<file path="src/rtl/shift_rows.sv">
// AES ShiftRows / InvShiftRows pipeline stage: pure byte routing of the
// 128-bit state followed by one output register with a matching valid flag.
module shift_rows #(
  parameter bit INV_EN = 1'b1
) (
  input  logic         clk,
  input  logic         rst_n,
  input  logic         in_valid,
  input  logic         inv,
  input  logic [127:0] a,
  output logic         out_valid,
  output logic [127:0] b
);

  logic [127:0] fwd_s;
  logic [127:0] inv_s;
  logic [127:0] perm_s;
  logic [127:0] b_d;
  logic [127:0] b_q;
  logic         out_valid_q;

  // Element (row r, col c) lives in byte 4c+r; rows rotate left (fwd) or right (inv) by r.
  for (genvar r = 0; r < 4; r++) begin : g_row
    for (genvar c = 0; c < 4; c++) begin : g_col
      assign fwd_s[8*(4*c+r) +: 8] = a[8*(4*((c+r)%4)+r) +: 8];
      assign inv_s[8*(4*c+r) +: 8] = a[8*(4*((c-r+4)%4)+r) +: 8];
    end
  end

  // Mode select and load/hold next-state for the output register.
  always_comb begin
    perm_s = fwd_s;
    b_d    = b_q;
    if ((INV_EN == 1'b1) && inv) begin
      perm_s = inv_s;
    end else begin
      perm_s = fwd_s;
    end
    if (in_valid) begin
      b_d = perm_s;
    end else begin
      b_d = b_q;
    end
  end

  // Output pipeline register; valid tracks in_valid every cycle.
  always_ff @(posedge clk or negedge rst_n) begin
    if (!rst_n) begin
      b_q         <= 128'h0;
      out_valid_q <= 1'b0;
    end else begin
      b_q         <= b_d;
      out_valid_q <= in_valid;
    end
  end

  assign b         = b_q;
  assign out_valid = out_valid_q;

endmodule

</file>
<file path="config.mk">
export PLATFORM = ihp-sg13g2
export DESIGN_NAME = shift_rows
export DESIGN_NICKNAME = d
export VERILOG_FILES = /design/src/rtl/shift_rows.sv
export SDC_FILE = /design/constraint.sdc
export NUM_CORES = 1
export LEC_CHECK = 0
export BUFFER_PORTS_ARGS = -buffer_cell sg13g2_buf_1
export CAP_MARGIN = 5
export CORE_MARGIN = 20
export CORE_UTILIZATION = 49
export CTS_CLUSTER_SIZE = 8
export DETAILED_ROUTE_END_ITERATION = 6
export PLACE_DENSITY = 0.89
export SLEW_MARGIN = 20
export SYNTH_ARGS = -nofsm -noshare
export SYNTH_HDL_FRONTEND = slang
export SYNTH_SLANG_ARGS = --single-unit
</file>
<file path="constraint.sdc">
create_clock -name clk -period 0.8 [get_ports clk]
set_input_delay 0.08 -clock clk [delete_from_list [all_inputs] [get_ports clk]]
set_output_delay 0.08 -clock clk [all_outputs]
set_load 0.05 [all_outputs]
</file>
Word-level counts from Yosys, hierarchy flattened
Index checks and enable logic that the tools add are counted.
{"block": "word_totals", "reg_bits": 129, "input_bits": 132}
{"block": "op_classes", "n_mux": 1}
{"cell": "$mux 128", "count": 1}

Logic depth before layout (Yosys ltp)
Gate-level depths: netlist of the first run.
{"block": "depth", "ltp_word": 1, "depth_mapped": 4, "ltp_nobuf": 2}

Worst setup path after synthesis of the first run
Ideal clock, no wire load.
{"block": "synth_path", "path_kind": "input port to flip-flop", "start": "input port inv", "end": "register b_q[104], in the netlist b[104]", "setup_ns": 0.123, "path_slack_ns": 0.194, "stages": 4, "arrival_time_ns": 0.482, "path_cell_list": "buf_16 > buf_16 > mux2_1 > mux2_1"}
{"block": "synth_via", "elab_chain_cells": 1}
{"element": "start: declaration", "line_no": "9", "text": "input logic inv,"}
{"element": "$mux 128", "line_no": "34", "text": "if ((INV_EN == 1'b1) && inv) begin"}
{"element": "end signal: assignment", "line_no": "49", "text": "b_q <= 128'h0;"}
{"element": "end signal: assignment", "line_no": "52", "text": "b_q <= b_d;"}
{"element": "end: declaration", "line_no": "19", "text": "logic [127:0] b_q;"}
No other way between the ends.
A chain may end at the register's enable or synchronous reset.

Worst setup path in the final report of the first run
{"block": "layout_path", "start": "register b_q[115], in the netlist b[115]", "end": "output port b[115]"}
{"element": "end: declaration", "line_no": "12", "text": "output logic [127:0] b"}
No word-level cell between the ends.

==> metrics.md, run 1 <==
| Metric | Value |
|---|---|
| Outcome | complete, but fails checks |
| Failing checks | fanout limit |
| Max Slew Vio Count | 0 |
| Post-synthesis xor/xnor area fraction | 0% |
| Post-detail-place hpwl | 19900 um |
| Full die area | 34750 sq um |
| Worst Path Buf+Inv | 1 |
| Final min period | 0.7898 ns |
| Vias in the first global route | 4880 |
| DP Worst Slack | -0.1887 ns |
| Synthesized Nets | 475 |
| Top delay family on crit path | flip-flops |
| YS warnings | 1 |
| Initial Util | 50.11% |
| First-pass DRT Iterations | 5 |
| Largest area contributor in the netlist | dfrbpq_1 |
| Seq cells post-synth | 129 |
| Clock Sinks | 129 |
| Final WS setup | 0.01016 ns |
| Largest net degree at the start of global routing | 17 |
| Worst R2R Path Depth | 2 |
| Post-synthesis sequential area ratio | 60.17% |
| Worst Tran Pin Value | 0.2576 ns |
| CP Class | flip-flop to primary output |
| CP Cell Sequence | buf_8 |
| Cells after DPL | 650 |
| Most frequent cell after synthesis | mux2_1 |
| Setup Skew | 0 ns |
| Die Ht | 186.4 um |
| Final-report hold violation count | 0 |
| Placed Area | 12710 sq um |
| Max-Cap Viols | 0 |
| DR WL Metal3 | 13510 um |
| Total gr overflow | 0 |
| CP required | 0.72 ns |
| Clock Tree Buf Depth | 3 |
| Die width | 186.4 um |
| Core area | 20960 sq um |
| Residual DRC | 0 |
| Max-fanout violation count | 1 |
| Synth top area cells | dfrbpq_1 60%, mux2_1 32%, buf_16 3.5%, buf_8 3.1%, mux2_2 0.76% |
| Final ANT Viol Nets | 0 |
| CTS H-tree depth | 5 |
| PwrDens | 1321 nW/um^2 |
| First-pass GRT wire length | 44310 um |
| RSZ-0062 raised after global routing | yes |
| Worst-Skew Late Latency | 0.36 ns |
| Clock slew at reported path FFs | 0.02 ns |
| Stages on the worst setup path | 1 |
| Multiplexer share of the synthesized area | 33.24% |
| Num CTS Buffers | 49 |
| Maximum fanout along the worst path | 2 |
| Initial antenna violation count | 0 |
| Total GRT Usage | 12.07% |
| Setup violators final | 0 |
| Post-Syn Area | 10500 sq um |
| Routed WL | 35030 um |
| Starting DRC count in detailed routing | 385 |
| CTS Root Cell | buf_8 |
| Peak VDD IR | 30330 uV |
| Simple-Gate Fraction of Synth Area | 0% |
| N_diodes | 0 |
| Yosys cell types | 5 |
| Crit share post-route | 98.73% |
| Critical path capture point type | primary output |
| Layout overhead on the synthesized area | 63.31% |
| Vias per cell | 6.241 |
| Area fraction of the dominant cell type after synthesis | 60.17% |
| Pleak | 0.4835 uW |
| Crit-path max cell delay | 0.23 ns |
| Crit start category | flip-flop |
| I/O Pins | 261 |
| Via count | 4930 |
| Largest family of logic cells by synthesized area | multiplexers |
| Layout cell share with drive strength beyond 1 | 36.20% |
| Post-route cell area | 17150 sq um |
| Layout Cells excl Fill | 790 |
| Post-synth top cells | 188 x mux2_1, 129 x dfrbpq_1, 14 x buf_8 |
| Final layout net count | 923 |
| FP Rows | 38 |
| Main flop type after synthesis | dfrbpq_1 |
| Metal4 Routed Length | 1950 um |
| Routability cong. | 0.6076 |
| Compound-Gate Fraction of Synth Area | 0% |
| Port Buffers | 260 |
| Synth Instances | 343 |
| Data arrival time of the critical path | 0.71 ns |
| Clock tree from TritonCTS | done |
| Rel. slew slack | 89.73% |
| Slowest stage cell, crit path | dfrbpq_1 |
| Mean routed wirelength per cell | 44.34 um |
| FILL cells | 580 |
| Hold Path Class | input pin to flip-flop |
| Hold path depth | 3 |
| Mean Syn Cell Area | 30.62 sq um |
| Maximum clock rate | 1.266 GHz |
| Tapcells inserted | 0 |
| Routed length on Metal2 | 19560 um |
## metal layers
metal | GRT usage [%] | vias to the layer above | share of wire, %
Metal4 | 0.5098 | 2 | 5.6
Metal5 | 0 | - | 0.017
Metal3 | 16.28 | 210 | 39
Metal2 | 33.56 | 2475 | 56
Metal1 | - | 2243 | -
## final timing paths
kind,start,to,slack (ns)
worst min register to register,b[31]$_DFFE_PN0P_,b[31]$_DFFE_PN0P_,0.32
worst max register to register,b[9]$_DFFE_PN0P_,b[9]$_DFFE_PN0P_,0.26
worst max-delay path,b[115]$_DFFE_PN0P_,b[115],0.01
worst min-delay path,a[61],b[29]$_DFFE_PN0P_,0.02
min in group asynchronous,rst_n,b[124]$_DFFE_PN0P_,0.06
max in group asynchronous,rst_n,b[89]$_DFFE_PN0P_,0.27
## logic make-up (layout without fill, tap and decap cells)
kind of cell,count (synthesis),in the layout
buffers and inverters,22,469
muxes,192,192
DFF,129,129
## flip-flops by register name, summed over array words and instances, names as in the netlist
name       cells
b            128
out_valid      1
## repair_timing
action                                  CTS  global route
setup buffers                             0            16
resized for setup                       222           148
endpoints found under the setup margin  129            90
endpoints found under the hold margin    69             2
gates cloned                              0             0
hold buffers                             71             3
## per-stage QoR
step                hold WS, ns  util, %  TNS [ns]  power [uW]
floorplan                0.1122        -         0       11710
global placement         0.2669    60.53    -2.313       12550
detailed placement       0.2690    60.63    -5.890       12640
CTS                   0.0001622    77.19         0       21760
global route           0.009745    81.84   -0.4581       23140
finish                  0.02057    81.84         0       22650
## power by group
part           internal [uW]  total, uW  switching [uW]
Combinational           2060       4160            2090
Clock                   5920       8580            2660
Sequential              9510       9920             405
Total                  17500      22700            5160
## area by class of cell
class                           count  area, sq um  area share (%)
Clock buffer                       49         1504           8.769
Clock inverter                      1        5.443         0.03173
Multi-Input combinational cell    192         3491           20.35
Sequential cell                   129         6425           37.46
Timing Repair Buffer              419         5728           33.39
## layout by cell type, fill, tap and decap left out
| cell type | n |
|---|---|
| mux2_1 | 188 |
| buf_1 | 170 |
| buf_8 | 135 |
| dlygate4sd3_1 | 74 |
| dfrbpq_1 | 71 |
| dfrbpq_2 | 58 |
| buf_4 | 40 |
| buf_2 | 33 |
| buf_16 | 16 |
| mux2_2 | 4 |
| inv_1 | 1 |
(Power assumes the default switching activity.)
==> inputs of run 2 (changes only) <==
==> constraint.sdc (replaced) <==
create_clock -name clk -period 0.8 [get_ports clk]
set_input_delay 0.12 -clock clk [delete_from_list [all_inputs] [get_ports clk]]
set_output_delay 0.12 -clock clk [all_outputs]
set_load 0.05 [all_outputs]
==> metrics.md, run 2 (same netlist as run 1, synthesis figures left out) <==
| Metric | Value |
|---|---|
| Clock Tree Buf Depth | 3 |
| Full die area | 34750 sq um |
| Setup Skew | 0 ns |
| Post-detail-place hpwl | 20100 um |
| Reg-to-Reg Start | b[123]$_DFFE_PN0P_ |
| Total gr overflow | 0 |
| Crit-path max cell delay | 0.21 ns |
| Hold Path Class | input pin to flip-flop |
| Worst Tran Pin Value | 0.2525 ns |
| Maximum clock rate | 1.260 GHz |
| Layout cell share with drive strength beyond 1 | 42.96% |
| Die Ht | 186.4 um |
| Commonest non-fill, non-tap cell in the layout | buf_1 |
| Hold_ws | 0.05453 ns |
| Vias per cell | 6.286 |
| Initial antenna violation count | 0 |
| Largest net degree at the start of global routing | 17 |
| Sw Ratio | 22.83% |
| Maximum fanout along the worst path | 2 |
| Crit share post-route | 99.21% |
| PwrDens | 1284 nW/um^2 |
| Seq pwr share | 43.2% |
| Worst-Skew Late Latency | 0.36 ns |
| Max Slew Vio Count | 0 |
| FP Rows | 38 |
| Storage cell area | 6554 sq um |
| Tapcells inserted | 0 |
| Layout overhead on the synthesized area | 73.17% |
| Port Buffers | 260 |
| Logic pwr share | 19.9% |
| Max-Cap Viols | 0 |
| FILL cells | 479 |
| Max reg flops | 128 |
| Max-fanout violation count | 1 |
| Slowest stage cell, crit path | dfrbpq_2 |
| Peak VDD IR | 20390 uV |
| Num CTS Buffers | 49 |
| Hold path start | a[11] |
| Clock power frac | 36.9% |
| Crit start category | flip-flop |
| Core area | 20960 sq um |
| Setup violators final | 0 |
| Routability cong. | 0.6101 |
| R2r setup slk | 0.16 ns |
| Worst Path Buf+Inv | 1 |
| CTS Root Cell | buf_8 |
| Via count | 5180 |
| Initial Util | 50.11% |
| Outcome | complete, but fails checks |
| Net Sw Power | 5331 uW |
| Routed WL | 37400 um |
| Final min period | 0.7936 ns |
| Total GRT Usage | 13.02% |
| Clock slew at reported path FFs | 0.03 ns |
| Final-report hold violation count | 0 |
| Pint | 18020 uW |
| First-pass GRT wire length | 47750 um |
| Residual DRC | 0 |
| FF-to-FF End | b[123]$_DFFE_PN0P_ |
| Starting DRC count in detailed routing | 359 |
| RSZ-0062 raised after global routing | yes |
| Most frequent cells in the layout | 217 x buf_1, 188 x mux2_1, 187 x buf_8, 129 x dfrbpq_2, 64 x dlygate4sd3_1 |
| First-pass DRT Iterations | 5 |
| N_diodes | 0 |
| Hold path depth | 3 |
| Pleak | 0.4532 uW |
| Clock Sinks | 129 |
| Multi-input gate area | 3491 sq um |
| Vias in the first global route | 5098 |
| Die width | 186.4 um |
| CTS H-tree depth | 5 |
| WHS Endpoint | b[107]$_DFFE_PN0P_ |
| Top delay family on crit path | flip-flops |
| Mean routed wirelength per cell | 45.39 um |
| CP Class | flip-flop to primary output |
| Clock tree from TritonCTS | done |
| Final ANT Viol Nets | 0 |
| Failing checks | fanout limit |
| Critical path capture point type | primary output |
| Rel. slew slack | 89.93% |
| CP required | 0.68 ns |
| Final WS setup | 0.006355 ns |
| CP Cell Sequence | buf_8 |
| Worst R2R Path Depth | 3 |
| Fin util | 86.78% |
| DP Worst Slack | -0.2389 ns |
| I/O Pins | 261 |
| Final layout net count | 957 |
| Data arrival time of the critical path | 0.67 ns |
-- run 2: how the worst max path moves through the flow --
stage | end | cells past startpoint | from | slack (ns)
finish | b[127] | 1 | b[127]$_DFFE_PN0P_ | 0.006
global route | b[65] | 1 | b[65]$_DFFE_PN0P_ | -0.03
detailed placement | b[15]$_DFFE_PN0P_ | 5 | in_valid | -0.24
floorplan | b[104]$_DFFE_PN0P_ | 4 | inv | 0.15
CTS | b[56] | 1 | b[56]$_DFFE_PN0P_ | -0.009
global placement | b[127]$_DFFE_PN0P_ | 5 | inv | -0.11
-- run 2: area by class of cell --
type                       instances  share of cell area [%]
clock inverter                     1                 0.02993
multi-input combinational        192                   19.19
clock buffer                      49                   8.269
timing repair buffer             453                   36.48
sequential                       129                   36.03
-- run 2: repair_timing --
| action | 4_1_cts | 5_1_grt |
|---|---|---|
| endpoints found under the setup margin | 129 | 110 |
| hold buffers | 64 | 0 |
| gates resized for setup | 467 | 49 |
| hold endpoints to repair | 64 | 0 |
| setup buffers | 3 | 58 |
-- run 2: through the flow --
step | cells | cell area, sq um | total power [uW] | TNS (ns)
CTS | 766 | 17680 | 22630 | -0.01032
floorplan | 343 | 10500 | 11710 | 0
global placement | 646 | 12830 | 12580 | -4.792
global route | 824 | 18190 | 23850 | -0.8269
finish | 824 | 18190 | 23350 | 0
detailed placement | 649 | 12850 | 12680 | -9.244
-- run 2: power by group through the flow --
stage / clock [uW] / sequential, uW / combinational [uW]
2_1_floorplan: 0 / 10800 / 879
4_1_cts: 8360 / 9970 / 4310
3_3_place_gp: 0 / 9680 / 2910
3_5_place_dp: 0 / 9710 / 2970
5_1_grt: 8920 / 10100 / 4810
6_report: 8610 / 10100 / 4650
-- run 2: routing by layer --
metal / wire [um] / up-vias / global-route usage (%)
Metal1: - / 2319 / -
Metal4: 2980 / 2 / 1.059
Metal5: 3 / - / 0
Metal3: 14240 / 276 / 17.94
Metal2: 20180 / 2583 / 35.18
==> inputs of run 3 (changes only) <==
--- a/config.mk
+++ b/config.mk
@@ -12,6 +12,7 @@
 export CTS_CLUSTER_SIZE = 8
 export DETAILED_ROUTE_END_ITERATION = 6
 export PLACE_DENSITY = 0.89
+export RECOVER_POWER = 50
 export SLEW_MARGIN = 20
 export SYNTH_ARGS = -nofsm -noshare
 export SYNTH_HDL_FRONTEND = slang
==> metrics.md, run 3 (same netlist as run 1, synthesis figures left out) <==
| Metric | Value |
|---|---|
| Outcome | complete, but fails checks |
| Failing checks | fanout limit |
| Storage cell area | 6548 sq um |
| Mean routed wirelength per cell | 45.42 um |
| Max-Cap Viols | 0 |
| Initial Util | 50.11% |
| Max reg flops | 128 |
| Maximum fanout along the worst path | 2 |
| Crit-path max cell delay | 0.21 ns |
| Tot Pwr | 23260 uW |
| FILL cells | 515 |
| Routed length on Metal2 | 20390 um |
| Layout Cells excl Fill | 824 |
| Initial antenna violation count | 0 |
| Starting DRC count in detailed routing | 375 |
| Worst Path Buf+Inv | 1 |
| Top delay family on crit path | flip-flops |
| Final WS setup | 0.003612 ns |
| Max-fanout violation count | 1 |
| Max Slew Vio Count | 0 |
| Vias per cell | 6.334 |
| Vias in the first global route | 5098 |
| DP Worst Slack | -0.2389 ns |
| First-pass GRT wire length | 47750 um |
| Die Ht | 186.4 um |
| Final-report hold violation count | 0 |
| Slowest stage cell, crit path | dfrbpq_1 |
| Crit start category | flip-flop |
| Peak VDD IR | 19240 uV |
| Residual DRC | 0 |
| Final min period | 0.7964 ns |
| First-pass DRT Iterations | 4 |
| Layout cell share with drive strength beyond 1 | 40.29% |
| Routability cong. | 0.6101 |
| Clock Tree Buf Depth | 3 |
| Setup violators final | 0 |
| Multi-input gate area | 3491 sq um |
| Setup Skew | 0 ns |
| Critical path capture point type | primary output |
| Clock Sinks | 129 |
| Metal4 Routed Length | 2805 um |
| Num CTS Buffers | 49 |
| N_diodes | 0 |
| Core area | 20960 sq um |
| CP Class | flip-flop to primary output |
| Maximum clock rate | 1.256 GHz |
| Routed WL | 37420 um |
| Reg-to-Reg Start | b[123]$_DFFE_PN0P_ |
| Clock slew at reported path FFs | 0.03 ns |
| Hold Path Class | input pin to flip-flop |
| CTS H-tree depth | 5 |
| Via count | 5219 |
| Commonest non-fill, non-tap cell in the layout | buf_1 |
| Worst Tran Pin Value | 0.2980 ns |
| Data arrival time of the critical path | 0.68 ns |
| Layout overhead on the synthesized area | 70.31% |
| RSZ-0062 raised after global routing | yes |
| Total gr overflow | 0 |
| I/O Pins | 261 |
| Cells after DPL | 649 |
| CP required | 0.68 ns |
| CP Cell Sequence | buf_8 |
| Crit share post-route | 99.55% |
| PwrDens | 1301 nW/um^2 |
| Port Buffers | 260 |
| Final ANT Viol Nets | 0 |
| Placed Area | 12850 sq um |
| FP Rows | 38 |
| Pleak | 0.4588 uW |
| Most frequent cells in the layout | 236 x buf_1, 188 x mux2_1, 174 x buf_8, 126 x dfrbpq_2, 64 x dlygate4sd3_1 |
| Hold path start | a[11] |
| Final layout net count | 957 |
| CP startpoint | b[34]$_DFFE_PN0P_ |
| Sum Neg Setup Slack | 0 ns |
| Clock tree from TritonCTS | done |
| CTS Root Cell | buf_8 |
| Largest net degree at the start of global routing | 17 |
| Worst-Skew Late Latency | 0.36 ns |
| Rel. slew slack | 88.12% |
| Total GRT Usage | 13.02% |
| Die width | 186.4 um |
| Post-detail-place hpwl | 20100 um |
| Post-route cell area | 17890 sq um |
| Tapcells inserted | 0 |
| Full die area | 34750 sq um |
| DR WL Metal3 | 14220 um |
[run 3: cell types whose count changed in the layout (fill, tap and decap cells not counted)]
cell / before / now
buf_2: 6 / 2
dfrbpq_2: 129 / 126
buf_8: 187 / 174
buf_16: 21 / 19
dfrbpq_1: 0 / 3
buf_1: 217 / 236
[run 3: path summary, 6_finish.rpt]
path,endpoint,slack [ns],cells past startpoint
worst max-delay path,b[34],0.004,1
worst min-delay path,b[107]$_DFFE_PN0P_,0.06,3
worst max register to register,b[123]$_DFFE_PN0P_,0.15,3
worst min register to register,b[105]$_DFFE_PN0P_,0.33,1
max in group asynchronous,b[92]$_DFFE_PN0P_,0.02,4
min in group asynchronous,b[125]$_DFFE_PN0P_,0.24,2
[run 3: repair_timing]
| action | 4_1_cts | 5_1_grt |
|---|---|---|
| hold endpoints to repair | 64 | 0 |
| gates resized for setup | 467 | 49 |
| hold buffers | 64 | 0 |
| endpoints found under the setup margin | 129 | 110 |
| setup buffers | 3 | 58 |
[run 3: layout make-up]
cell class	instances	share of cell area [%]
sequential	129	36.61
multi-input combinational	192	19.52
clock buffer	49	8.409
clock inverter	1	0.03043
timing repair buffer	453	35.44
[run 3: power breakdown]
part / internal (uW) / total [uW] / switching (uW)
clock network: 5920 / 8600 / 2680
registers: 9630 / 10100 / 458
logic: 2390 / 4580 / 2190
[run 3: layer usage]
metal	vias up	part of all wire (%)	track usage, %
Metal5	-	0.032	0
Metal4	6	7.5	1.059
Metal3	285	38	17.94
Metal2	2614	54	35.18
Metal1	2314	-	-
[run 3: metrics by stage]
step	util, %	hold slack [ns]
floorplan	-	0.1522
global placement	61.21	0.3063
detailed placement	61.31	0.3080
CTS	84.35	0.02681
global route	85.34	0.05284
finish	85.34	0.05603
